`config.mk`:
```
export PLATFORM = ihp-sg13g2
export DESIGN_NAME = result_select_unit_flat
export DESIGN_NICKNAME = d
export VERILOG_FILES = /design/src/rtl/result_select_unit_if.sv /design/src/rtl/result_select_unit.sv /design/src/flat_wrapper.sv
export SDC_FILE = /design/constraint.sdc
export NUM_CORES = 1
export LEC_CHECK = 0
export ABC_AREA = 1
export BUFFER_PORTS_ARGS = -buffer_cell sg13g2_buf_2
export CAP_MARGIN = 5
export CORE_MARGIN = 17
export CORE_UTILIZATION = 55
export CTS_BUF_LIST = sg13g2_buf_4
export DETAILED_ROUTE_END_ITERATION = 16
export HOLD_SLACK_MARGIN = 0.15
export PLACE_DENSITY = 0.77
export REMOVE_ABC_BUFFERS = 1
export SLEW_MARGIN = 30
export SYNTH_ARGS = -nofsm -noshare
export SYNTH_HDL_FRONTEND = slang
export SYNTH_SLANG_ARGS = --single-unit
```
`constraint.sdc`:
```
create_clock -name clk -period 15.15 [get_ports clk]
set_clock_uncertainty 0.2 [all_clocks]
set_input_delay 2.2725 -clock clk [delete_from_list [all_inputs] [get_ports clk]]
set_output_delay 2.2725 -clock clk [all_outputs]
set_load 0.01 [all_outputs]
```
`src/rtl/result_select_unit_if.sv`:
```
// Handshake and data bundle between the EX-stage operand sources, the result
// selector and writeback. The master side feeds ops in; the slave side is the selector.
interface result_select_unit_if #(
    parameter int WIDTH = 32
);
    logic             in_valid;
    logic             in_ready;
    logic [5:0]       funct;
    logic [WIDTH-1:0] alu_out;
    logic [WIDTH-1:0] shift_out;
    logic [WIDTH-1:0] src_a;
    logic [WIDTH-1:0] src_b;
    logic [WIDTH-1:0] data_out;
    logic             out_valid;
    logic             illegal;
    logic             busy;

    modport master (
        output in_valid,
        output funct,
        output alu_out,
        output shift_out,
        output src_a,
        output src_b,
        input  in_ready,
        input  data_out,
        input  out_valid,
        input  illegal,
        input  busy
    );

    modport slave (
        input  in_valid,
        input  funct,
        input  alu_out,
        input  shift_out,
        input  src_a,
        input  src_b,
        output in_ready,
        output data_out,
        output out_valid,
        output illegal,
        output busy
    );
endinterface

```
`src/rtl/result_select_unit.sv`:
```
// EX-stage result selector: picks ALU/shifter results by funct, runs MULTU as a
// WIDTH-step shift-add into HI/LO, and serves MFHI/MFLO with a registered valid pulse.
module result_select_unit #(
    parameter int WIDTH = 32,
    parameter int CW    = 6
) (
    input  logic                 clk,
    input  logic                 rst,
    result_select_unit_if.slave  bus
);

    localparam logic [5:0] F_AND   = 6'b100100;
    localparam logic [5:0] F_OR    = 6'b100101;
    localparam logic [5:0] F_ADD   = 6'b100000;
    localparam logic [5:0] F_SUB   = 6'b100010;
    localparam logic [5:0] F_SLT   = 6'b101010;
    localparam logic [5:0] F_SLL   = 6'b000000;
    localparam logic [5:0] F_MFHI  = 6'b010000;
    localparam logic [5:0] F_MFLO  = 6'b010010;
    localparam logic [5:0] F_MULTU = 6'b011001;

    localparam logic [CW-1:0] LAST_STEP = CW'(WIDTH - 1);

    typedef enum logic {
        IDLE,
        MULT
    } state_t;

    state_t               state_q, state_d;
    logic [WIDTH-1:0]     hi_q, hi_d;
    logic [WIDTH-1:0]     lo_q, lo_d;
    logic [WIDTH-1:0]     data_q, data_d;
    logic                 out_valid_q, out_valid_d;
    logic                 illegal_q, illegal_d;
    logic                 busy_q, busy_d;
    logic [CW-1:0]        cnt_q, cnt_d;
    logic [2*WIDTH-1:0]   mcand_q, mcand_d;
    logic [WIDTH-1:0]     mplier_q, mplier_d;
    logic [2*WIDTH-1:0]   acc_q, acc_d;

    logic                 accept;
    logic [2*WIDTH-1:0]   step_sum;

    assign accept   = bus.in_valid && (state_q == IDLE);

    // Multiplicand is pre-shifted and the multiplier consumed LSB-first, so each
    // step only ever looks at mplier_q[0] and adds mcand_q unshifted.
    assign step_sum = acc_q + (mplier_q[0] ? mcand_q : '0);

    always_comb begin
        state_d     = state_q;
        hi_d        = hi_q;
        lo_d        = lo_q;
        data_d      = data_q;
        out_valid_d = 1'b0;
        illegal_d   = 1'b0;
        busy_d      = busy_q;
        cnt_d       = cnt_q;
        mcand_d     = mcand_q;
        mplier_d    = mplier_q;
        acc_d       = acc_q;

        case (state_q)
            IDLE: begin
                if (accept) begin
                    case (bus.funct)
                        F_AND, F_OR, F_ADD, F_SUB, F_SLT: begin
                            data_d      = bus.alu_out;
                            out_valid_d = 1'b1;
                        end
                        F_SLL: begin
                            data_d      = bus.shift_out;
                            out_valid_d = 1'b1;
                        end
                        F_MFHI: begin
                            data_d      = hi_q;
                            out_valid_d = 1'b1;
                        end
                        F_MFLO: begin
                            data_d      = lo_q;
                            out_valid_d = 1'b1;
                        end
                        F_MULTU: begin
                            mcand_d  = {{WIDTH{1'b0}}, bus.src_a};
                            mplier_d = bus.src_b;
                            acc_d    = '0;
                            cnt_d    = '0;
                            busy_d   = 1'b1;
                            state_d  = MULT;
                        end
                        default: begin
                            data_d      = '0;
                            out_valid_d = 1'b1;
                            illegal_d   = 1'b1;
                        end
                    endcase
                end
            end

            MULT: begin
                acc_d    = step_sum;
                mcand_d  = mcand_q << 1;
                mplier_d = mplier_q >> 1;
                cnt_d    = cnt_q + CW'(1);
                if (cnt_q == LAST_STEP) begin
                    hi_d        = step_sum[2*WIDTH-1:WIDTH];
                    lo_d        = step_sum[WIDTH-1:0];
                    data_d      = step_sum[WIDTH-1:0];
                    out_valid_d = 1'b1;
                    busy_d      = 1'b0;
                    state_d     = IDLE;
                end
            end

            default: begin
                busy_d  = 1'b0;
                state_d = IDLE;
            end
        endcase
    end

    always_ff @(posedge clk or posedge rst) begin
        if (rst) begin
            state_q     <= IDLE;
            hi_q        <= '0;
            lo_q        <= '0;
            data_q      <= '0;
            out_valid_q <= 1'b0;
            illegal_q   <= 1'b0;
            busy_q      <= 1'b0;
            cnt_q       <= '0;
            mcand_q     <= '0;
            mplier_q    <= '0;
            acc_q       <= '0;
        end else begin
            state_q     <= state_d;
            hi_q        <= hi_d;
            lo_q        <= lo_d;
            data_q      <= data_d;
            out_valid_q <= out_valid_d;
            illegal_q   <= illegal_d;
            busy_q      <= busy_d;
            cnt_q       <= cnt_d;
            mcand_q     <= mcand_d;
            mplier_q    <= mplier_d;
            acc_q       <= acc_d;
        end
    end

    assign bus.in_ready  = (state_q == IDLE);
    assign bus.data_out  = data_q;
    assign bus.out_valid = out_valid_q;
    assign bus.illegal   = illegal_q;
    assign bus.busy      = busy_q;

endmodule
```
`src/flat_wrapper.sv`:
```
// flat-port wrapper written by rule: the top's interface ports become plain ports
module result_select_unit_flat 
#(
    parameter int WIDTH = 32,
    parameter int CW    = 6
)
  (clk, rst, bus_in_valid, bus_funct, bus_alu_out, bus_shift_out, bus_src_a, bus_src_b, bus_in_ready, bus_data_out, bus_out_valid, bus_illegal, bus_busy);
  result_select_unit_if #(.WIDTH(WIDTH)) bus_i ();
  input  logic clk;
  input  logic rst;
  input wire logic [$bits(bus_i.in_valid)-1:0] bus_in_valid;
  input wire logic [$bits(bus_i.funct)-1:0] bus_funct;
  input wire logic [$bits(bus_i.alu_out)-1:0] bus_alu_out;
  input wire logic [$bits(bus_i.shift_out)-1:0] bus_shift_out;
  input wire logic [$bits(bus_i.src_a)-1:0] bus_src_a;
  input wire logic [$bits(bus_i.src_b)-1:0] bus_src_b;
  output wire logic [$bits(bus_i.in_ready)-1:0] bus_in_ready;
  output wire logic [$bits(bus_i.data_out)-1:0] bus_data_out;
  output wire logic [$bits(bus_i.out_valid)-1:0] bus_out_valid;
  output wire logic [$bits(bus_i.illegal)-1:0] bus_illegal;
  output wire logic [$bits(bus_i.busy)-1:0] bus_busy;
  assign bus_i.in_valid = bus_in_valid;
  assign bus_i.funct = bus_funct;
  assign bus_i.alu_out = bus_alu_out;
  assign bus_i.shift_out = bus_shift_out;
  assign bus_i.src_a = bus_src_a;
  assign bus_i.src_b = bus_src_b;
  assign bus_in_ready = bus_i.in_ready;
  assign bus_data_out = bus_i.data_out;
  assign bus_out_valid = bus_i.out_valid;
  assign bus_illegal = bus_i.illegal;
  assign bus_busy = bus_i.busy;
  result_select_unit #(.WIDTH(WIDTH), .CW(CW)) u_core (.clk(clk), .rst(rst), .bus(bus_i));
endmodule
```
==> summary.txt, run 1 <==
Power
  – Sequential share of power: 71.8%
  – Internal power: 0.00108 W
  – Power Density: 37.5 mW/mm²
  – P_sw: 0.000197 W
  – Clock power share: 25.2%
  – Switching part of the total: 15.5%
  – Leak: 1170 nW
  – Peak VDD IR: 0.00115 V
  – Power share of the combinational group: 2.9%

CTS
  – Root buffer cell: buf_4
  – Reg clk slew, reported paths: 0.05 ns
  – Worst skew pair latency: 0.41 ns
  – CTS H-tree lvls: 3
  – Clock Path Buffers: 3
  – CTS buffer count: 55
  – Clock Sinks: 266
  – CTS tree: done

Cells and area
  – Register area: 0.0130 mm²
  – Layout Nets: 2,497
  – FILL cells: 2,254
  – Commonest non-fill, non-tap cell in the layout: inv_1
  – N_diodes: 0
  – Area Overhead vs Synth: 24.3%
  – Footprint of the multi-input gates: 0.0116 mm²
  – Share of cells above drive strength 1: 15.3%
  – Most frequent cells in the layout: inv_1, dfrbpq_1, dlygate4sd3_1, nand2_1, buf_1

GRT
  – Vias in the first global route: 15,000
  – Grt total ovfl: 0
  – Global-route wire length before repair: 99.5 mm
  – Initial antenna violation count: 0
  – Total global-route track usage: 12.5%
  – Largest net degree at the start of global routing: 9

Timing
  – Max_slew headroom: 82.3%
  – Pins over their fanout limit: 0
  – Slack of the critical path: 10.82 ns
  – Final Hold Viols: 0
  – RSZ-0062 raised after global routing: false
  – Fin crit period: 4.33 ns
  – Setup TNS Final: 0 ns
  – FMAX: 0.231 GHz
  – Final worst-path cycle share: 28.6%
  – Endpoints failing setup: 0
  – Fin. max-slew vios: 0
  – Slew @ Worst Pin: 0.444 ns

Setup path
  – Worst r2r dst: u_core.hi_q[25]
  – Worst r2r src: u_core.mplier_q[0]
  – Endpoint class of the critical path: flip-flop
  – Worst reg-to-reg setup slack: 10.89 ns
  – Worst reg2reg path depth: 52
  – Crit Path Class: in2reg
  – WP data arrival: 4.42 ns
  – Critical path peak fanout: 8
  – Startpoint type of the worst setup path: input port
  – Worst path required time: 15.24 ns

Floorplan
  – Die height: 257 µm
  – Die Area: 0.0661 mm²
  – Initial Util: 56.0%
  – Core ar.: 0.0488 mm²
  – Die Wd: 257 µm
  – Ports: 173
  – N_taps: 0
  – Rows: 58

Run
  – Max-Cap Viols: 0

Min path
  – Hold Crit Class: reg2reg
  – Hold EP: u_core.mcand_q[1]
  – WHS Path Cells: 2
  – Hold Path Origin: u_core.mcand_q[1]

Yosys
  – Synthesized area: 0.0274 mm²
  – Synthesized flop and latch total: 266
  – Top-area cell type share of the netlist area: 47.6%
  – Synth warn: 1
  – Ys flop type: dfrbpq_1
  – Yosys top cell by area: dfrbpq_1
  – Mean Syn Cell Area: 15.1 µm²
  – Synth top area cells: dfrbpq_1, inv_1, nand2_1
  – Syn Inst Count: 1,812
  – Synth unique cells: 32
  – Register area share after synthesis: 47.6%

Route
  – Post-Route WL: 63.2 mm
  – Final ANT Viol Nets: 0
  – DRT Pass-1 Iters: 5
  – Vias per inst: 6.22
  – Detailed Route Iter0 Violations: 1,008
  – Residual DRC count: 0
  – DR WL/cell: 26.5 µm
  – Via count: 14,900

Placement
  – Hpwl dp: 46.3 mm
  – Placer Congestion: 0.499
  – IO Port Bufs: 172
  – Worst slack, placed: 10.84 ns

Status
  – Status: finished clean
-- critical path: stages --
cell and delay, ns:
buf_2 0.06, inv_1 0.03, nor2_1 0.08, inv_1 0.06, nor4_1 0.18, nand3_1 0.16
nand2_1 0.07, buf_1 0.20, buf_1 0.19, buf_1 0.20, buf_1 0.22, buf_1 0.21
o21ai_1 0.10, dlygate4sd3_1 0.39
-- final cells by class --
type                            count  area share, %
Timing Repair Buffer              591           19.9
Multi-Input combinational cell   1162           34.2
Sequential cell                   266           38.3
Clock inverter                     30          0.555
Inverter                          284           4.61
Clock buffer                       57           2.43
-- state kept, by name, indices dropped and copies added, names as in the netlist, 6 cells and up --
| signal | cells |
|---|---|
| u_core.acc_q | 64 |
| u_core.mcand_q | 64 |
| u_core.bus.data_out | 32 |
| u_core.hi_q | 32 |
| u_core.lo_q | 32 |
| u_core.mplier_q | 32 |
| u_core.cnt_q | 6 |
-- worst max path at each step --
stage / from / to / slack [ns] / depth (start not counted)
5_1_grt: u_core.mplier_q[0] / u_core.hi_q[25] / 10.59 / 52
2_1_floorplan: u_core.state_q / u_core.mplier_q[30] / 6.91 / 5
6_report: bus_funct[0] / u_core.mcand_q[47] / 10.82 / 14
3_5_place_dp: bus_funct[0] / u_core.mcand_q[46] / 10.84 / 13
4_1_cts: bus_funct[0] / u_core.mcand_q[47] / 10.90 / 14
3_3_place_gp: bus_funct[0] / u_core.mplier_q[31] / 10.91 / 13
-- cell usage after synthesis, types with 49 or more instances --
library cell	count
nor2_1	100
nor3_1	125
inv_1	271
nand2_2	90
a21oi_1	133
o21ai_1	131
a22oi_1	62
xnor2_1	49
nand2_1	202
dfrbpq_1	266
buf_1	82
mux2_1	56
a221oi_1	72
nand3_1	69
-- layer usage --
layer	global-route usage [%]	routed length, µm	part of all wire [%]	vias to the layer above
Metal2	31.0	31800	50	6880
Metal1	-	-	-	7402
Metal3	19.7	28000	44	572
Metal4	0.176	3350	5.3	2
Metal5	0	23	0.036	-
-- repair_timing --
| action | 4_1_cts | 5_1_grt |
|---|---|---|
| hold buffers | 239 | 0 |
| hold endpoints to repair | 213 | 0 |
| setup buffers | 0 | 0 |
| gates resized for setup | 0 | 0 |
-- through the flow --
step | power [W] | hold slack, ns | instances | cell area, µm² | util [%]
after floorplan | 0.000957 | 0.0625 | 1712 | 26200 | -
after global placement | 0.000965 | 0.0688 | 2064 | 29100 | 59.6
after detailed placement | 0.000966 | 0.0717 | 2064 | 29100 | 59.6
after CTS | 0.00127 | 0.150 | 2390 | 34000 | 69.7
after global routing | 0.00131 | 0.160 | 2390 | 34000 | 69.7
final | 0.00128 | 0.145 | 2390 | 34000 | 69.7
-- kinds of logic after synthesis --
| family | Yosys count | share of synthesized area [%] |
|---|---|---|
| AND/OR/NAND/NOR | 647 | 20.5 |
| flip-flops | 266 | 47.6 |
| buffers and inverters | 384 | 9.85 |
| AO/OA/AOI/OAI | 401 | 15.2 |
| multiplexers | 57 | 3.79 |
| XOR/XNOR | 57 | 3.02 |
-- power groups by stage --
stage	logic, W	clock network [W]	registers (W)
2_1_floorplan	0.0000151	0	0.000942
3_3_place_gp	0.0000353	0	0.000929
3_5_place_dp	0.0000362	0	0.000929
4_1_cts	0.0000367	0.000318	0.000917
5_1_grt	0.0000409	0.000349	0.000916
6_report	0.0000375	0.000322	0.000917
Power figures use the tool's default switching activity.
==> run 2: changes to the inputs <==
clock period = 4 ns   (was 15.15 ns; I/O delays follow)
==> run 2 against run 1 <==
  * Global-route usage down 0.11 points
  * Setup slack worse by 11 ns
  * Routed wire length down 1.0%
  * Combinational power rose to 3.8 times the previous value
  * Via count about the same
  * Total power rose to 3.8 times the previous value
  * Critical path depth up 36
  * Hold slack better by 0.00072 ns
  * Sequential share of layout area down 0.17 points
  * Non-clock buffer count up 19
  * Critical path type is now reg2reg
  * Highest routed layer unchanged
==> summary.txt, run 2 (synthesized netlist as in run 1, its figures left out) <==
Setup path
  – Startpoint type of the worst setup path: flip-flop
  – WP data arrival: 3.79 ns
  – Worst path required time: 4.05 ns
  – Endpoint class of the critical path: flip-flop
  – CP peak stage delay: 0.38 ns
  – Max stage delay cell, worst path: dlygate4sd3_1
  – Worst reg2reg path depth: 50
  – Crit-path most repeated cell: nand2_2
  – Critical path peak fanout: 3
  – Crit Path Class: reg2reg

Placement
  – Placer Congestion: 0.488
  – Worst slack, placed: 0.341 ns
  – Placed inst area: 0.0291 mm²
  – Hpwl dp: 45.2 mm
  – IO Port Bufs: 172

Cells and area
  – N_diodes: 0
  – Area Overhead vs Synth: 24.9%
  – Most frequent cells in the layout: inv_1, dfrbpq_1, dlygate4sd3_1, nand2_1, buf_1
  – Design Area, Final: 0.0342 mm²
  – Share of cells above drive strength 1: 15.3%
  – Register area: 0.0130 mm²
  – Largest regs: u_core.acc_q: 64 flops, u_core.mcand_q: 64 flops
  – Layout Nets: 2,515
  – Commonest non-fill, non-tap cell in the layout: inv_1
  – FILL cells: 2,237
  – Footprint of the multi-input gates: 0.0116 mm²

Timing
  – Slew @ Worst Pin: 0.654 ns
  – Fin crit period: 3.74 ns
  – Fin. max-slew vios: 0
  – Final worst-path cycle share: 93.4%
  – Slack of the critical path: 0.263 ns
  – Pins over their fanout limit: 0
  – FMAX: 0.268 GHz
  – Final Hold Viols: 0
  – Endpoints failing setup: 0
  – Max_slew headroom: 73.9%
  – Setup TNS Final: 0 ns

Route
  – DR WL/cell: 26.1 µm
  – Metal4 wire length: 3.40 mm
  – Detailed Route Iter0 Violations: 1,043
  – Via count: 14,900
  – Post-Route WL: 62.6 mm
  – DRT Pass-1 Iters: 5
  – WL Metal3: 26.8 mm
  – Residual DRC count: 0
  – Vias per inst: 6.19
  – Final ANT Viol Nets: 0
  – Metal2 wire length: 32.3 mm

GRT
  – Global-route wire length before repair: 98.7 mm
  – Metal3 GRT Util: 18.8%
  – Initial antenna violation count: 0
  – Grt Metal4 use: 0.307%
  – Total global-route track usage: 12.3%
  – Largest net degree at the start of global routing: 9
  – Vias in the first global route: 14,800
  – Metal2 Use GR: 31.6%
  – Grt total ovfl: 0
  – Most used routing layer: Metal2

Power
  – Internal power: 0.00408 W
  – Sequential share of power: 71.7%
  – Switching part of the total: 15.7%
  – Leak: 1170 nW
  – Power Density: 142 mW/mm²
  – P_sw: 0.000760 W
  – Clock power share: 25.4%
  – Peak VDD IR: 0.00228 V
  – Power share of the combinational group: 2.9%

Floorplan
  – Die height: 257 µm
  – Ports: 173
  – N_taps: 0
  – Core ar.: 0.0488 mm²
  – Initial Util: 56.0%
  – Die Wd: 257 µm
  – Die Area: 0.0661 mm²
  – Rows: 58

CTS
  – CTS H-tree lvls: 3
  – CTS tree: done
  – Reg clk slew, reported paths: 0.05 ns
  – Clock Path Buffers: 3
  – Worst skew pair latency: 0.40 ns
  – Clock Sinks: 266
  – Root buffer cell: buf_4
  – CTS buffer count: 54

Status
  – Status: finished clean

Run
  – Max-Cap Viols: 0

Min path
  – Hold Crit Class: reg2reg
  – WHS Path Cells: 1
run 2: changes by cell type in the layout (fill, tap and decap cells not counted), sizes merged:
cell,before,now
inv,314,307
dlygate4sd3,239,243
buf,409,424
run 2: final cells by class:
type	instances	area share, %
flip-flops and latches	266	38.1
multi-input cells	1162	34.1
repair buffers	610	20.3
inverters	284	4.59
clock buffers	57	2.42
clock inverters	23	0.473
run 2: critical path: cells and delay by family, from the launching register on:
kind                   cells  cell delay, ns
buffers and inverters      2            0.44
AOI/OAI and AO/OA          2            0.17
DFF                        1            0.17
and+or+nand+nor           46            2.63
run 2: timing repair:
item,in CTS,in global routing
hold buffers,241,2
setup buffers,0,16
endpoints found under the setup margin,0,16
resized for setup,0,1
hold endpoints to repair,208,2
run 2: final timing paths:
kind	start	endpoint	slack, ns
worst max register to register	u_core.acc_q[1]	u_core.acc_q[56]	0.26
max in group asynchronous	rst	u_core.hi_q[2]	2.19
worst min-delay path	u_core.hi_q[16]	u_core.hi_q[16]	0.15
min in group asynchronous	rst	u_core.mcand_q[53]	0.54
worst min register to register	u_core.hi_q[16]	u_core.hi_q[16]	0.15
worst max-delay path	u_core.acc_q[1]	u_core.acc_q[56]	0.26
run 2: power groups by stage:
stage,sequential [W],combinational [W],clock [W]
after floorplan,0.00357,0.0000566,0
after global placement,0.00352,0.000133,0
after detailed placement,0.00352,0.000136,0
after CTS,0.00347,0.000138,0.00121
after global routing,0.00347,0.000154,0.00134
final,0.00347,0.000141,0.00123
run 2: per-layer routing:
layer / vias up / part of all wire, %
Metal2: 6826 / 52
Metal5: - / 0.086
Metal4: 4 / 5.4
Metal1: 7426 / -
Metal3: 602 / 43
run 2: stage by stage:
step	cells	util, %	power [W]	hold WS [ns]
3_5_place_dp	2063	59.6	0.00366	0.0722
4_1_cts	2384	69.7	0.00482	0.150
5_1_grt	2402	70.0	0.00496	0.151
2_1_floorplan	1712	-	0.00362	0.0625
6_report	2402	70.0	0.00484	0.146
3_3_place_gp	2063	59.6	0.00365	0.0761
==> run 3: changes to the inputs <==
--- a/config.mk
+++ b/config.mk
@@ -15,3 +15,4 @@
 export HOLD_SLACK_MARGIN = 0.15
-export PLACE_DENSITY = 0.77
+export MAX_ROUTING_LAYER = Metal4
+export PLACE_DENSITY = 0.8
 export REMOVE_ABC_BUFFERS = 1
==> constraint.sdc (replaced) <==
create_clock -name clk -period 3.4 [get_ports clk]
set_clock_uncertainty 0.2 [all_clocks]
set_input_delay 0.68 -clock clk [delete_from_list [all_inputs] [get_ports clk]]
set_output_delay 0.68 -clock clk [all_outputs]
set_load 0.01 [all_outputs]
==> run 3 against run 2 <==
  * The flow now finishes with violations (setup timing)
  * Core utilization grew 0.82 points
  * Total power grew 18%
  * Count of clock-buffer cells in the layout is the same
  * Hold slack gained 0.00088 ns
  * Sequential power grew 18%
  * First-iteration DRC count grew 11%
  * Critical path type unchanged
==> summary.txt, run 3 (synthesized netlist as in run 1, its figures left out) <==
Cells and area
  – Most frequent cells in the layout: inv_1, dfrbpq_1, dlygate4sd3_1, buf_1, nand2_1
  – Share of cells above drive strength 1: 16.3%
  – Area Overhead vs Synth: 26.4%
  – Commonest non-fill, non-tap cell in the layout: inv_1
  – Largest regs: u_core.acc_q: 64 flops, u_core.mcand_q: 64 flops
  – Layout Nets: 2,558
  – Design Area, Final: 0.0346 mm²
  – Final core occ: 70.8%
  – N_diodes: 0

Setup path
  – Crit Path Class: reg2reg
  – Max stage delay cell, worst path: dfrbpq_2
  – WP data arrival: 3.52 ns
  – Endpoint class of the critical path: flip-flop
  – Startpoint type of the worst setup path: flip-flop
  – Crit-path most repeated cell: nand2_2
  – CP peak stage delay: 0.23 ns
  – Worst path required time: 3.45 ns
  – Worst reg2reg path depth: 48
  – Critical path peak fanout: 6

CTS
  – CTS H-tree lvls: 3
  – Worst skew pair latency: 0.40 ns
  – Reg clk slew, reported paths: 0.05 ns
  – Clock Path Buffers: 3
  – Clock Sinks: 266
  – CTS tree: done
  – Root buffer cell: buf_4
  – CTS buffer count: 56

Floorplan
  – Ports: 173
  – Die Area: 0.0661 mm²
  – Initial Util: 56.0%
  – N_taps: 0
  – Die Wd: 257 µm
  – Core ar.: 0.0488 mm²
  – Rows: 58
  – Die height: 257 µm

Power
  – Peak VDD IR: 0.00500 V
  – Leak: 1170 nW
  – Power Density: 165 mW/mm²

Timing
  – Final worst-path cycle share: 102%
  – Slack of the critical path: -0.0684 ns
  – Endpoints failing setup: 13
  – Pins over their fanout limit: 0
  – Setup TNS Final: -0.488 ns
  – FMAX: 0.288 GHz
  – Worst hold slack: 0.147 ns
  – Max_slew headroom: 82.1%
  – Final Hold Viols: 0
  – RSZ-0062 raised after global routing: true
  – Slew @ Worst Pin: 0.449 ns
  – Fin. max-slew vios: 0
  – Fin crit period: 3.47 ns

Placement
  – Hpwl dp: 46.8 mm
  – Placer Congestion: 0.610
  – Placed inst area: 0.0292 mm²
  – IO Port Bufs: 172

Min path
  – WHS Path Cells: 2
  – Hold Crit Class: reg2reg

Route
  – DRT Pass-1 Iters: 5
  – WL Metal3: 27.7 mm
  – Vias per inst: 6.31
  – Via count: 15,400
  – Final ANT Viol Nets: 0
  – Metal4 wire length: 4.76 mm
  – Detailed Route Iter0 Violations: 1,156
  – Metal2 wire length: 32.9 mm
  – DR WL/cell: 26.7 µm
  – Residual DRC count: 0
  – Post-Route WL: 65.4 mm

Status
  – Failing checks: setup timing
  – Status: complete, but fails checks

GRT
  – Metal2 Use GR: 31.9%
  – Vias in the first global route: 15,200
  – Initial antenna violation count: 0
  – Most used routing layer: Metal2
  – Largest net degree at the start of global routing: 9
  – Metal3 GRT Util: 19.1%
  – Grt Metal4 use: 0.353%
  – Global-route wire length before repair: 101 mm
  – Total global-route track usage: 17.3%
  – Grt total ovfl: 0

Run
  – Max-Cap Viols: 0
run 3: critical path, delay by kind of cell (launching register included):
kind                      cells  cell delay (ns)
xor gates and xnor gates      1             0.11
AOI/OAI and AO/OA             2             0.14
DFF                           1             0.23
buffers and inverters         1             0.10
and+or+nand+nor              44             2.55
run 3: repair_timing:
action                     4_1_cts  5_1_grt
setup endpoints to repair       24       37
cloned                           0        0
hold buffers                   237        0
pin swaps                        1       18
resized for setup                9       22
hold endpoints to repair       214        0
setup buffers                    4       46
run 3: worst paths after layout:
path | slack (ns) | end | from
hold / removal | 0.15 | u_core.mcand_q[0] | u_core.mcand_q[0]
max in group asynchronous | 1.63 | u_core.mcand_q[10] | rst
hold reg to reg | 0.15 | u_core.mcand_q[0] | u_core.mcand_q[0]
min in group asynchronous | 0.66 | u_core.acc_q[48] | rst
setup / recovery | -0.07 | u_core.acc_q[54] | u_core.mplier_q[0]
setup reg to reg | -0.07 | u_core.acc_q[54] | u_core.mplier_q[0]
run 3: area by class of cell:
class / count / area [µm²]
Clock buffer: 57 / 827
Clock inverter: 27 / 174
Fill cell: 2107 / 14300
Inverter: 284 / 1570
Multi-Input combinational cell: 1162 / 11700
Sequential cell: 266 / 13000
Timing Repair Buffer: 651 / 7230
run 3: per-stage QoR:
step	std cells	power [W]	setup WS [ns]
after floorplan	1712	0.00426	-4.84
after CTS	2401	0.00568	0.00408
after global routing	2447	0.00584	-0.313
after detailed placement	2076	0.00430	-0.108
final	2447	0.00571	-0.0684
after global placement	2076	0.00430	0.0443
run 3: metal layers:
layer | vias up | part of all wire (%)
Metal3 | 798 | 42
Metal1 | 7506 | -
Metal4 | 0 | 7.3
Metal2 | 7125 | 50
Metal5 | - | 0
run 3: power by group:
part | total [W] | switching, W | internal (W)
Sequential | 0.00409 | 0 | 0.00409
Clock | 0.00145 | 0.000801 | 0.000649
Combinational | 0.000169 | 0.0000996 | 0.0000687
Total | 0.00571 | 0.000900 | 0.00480
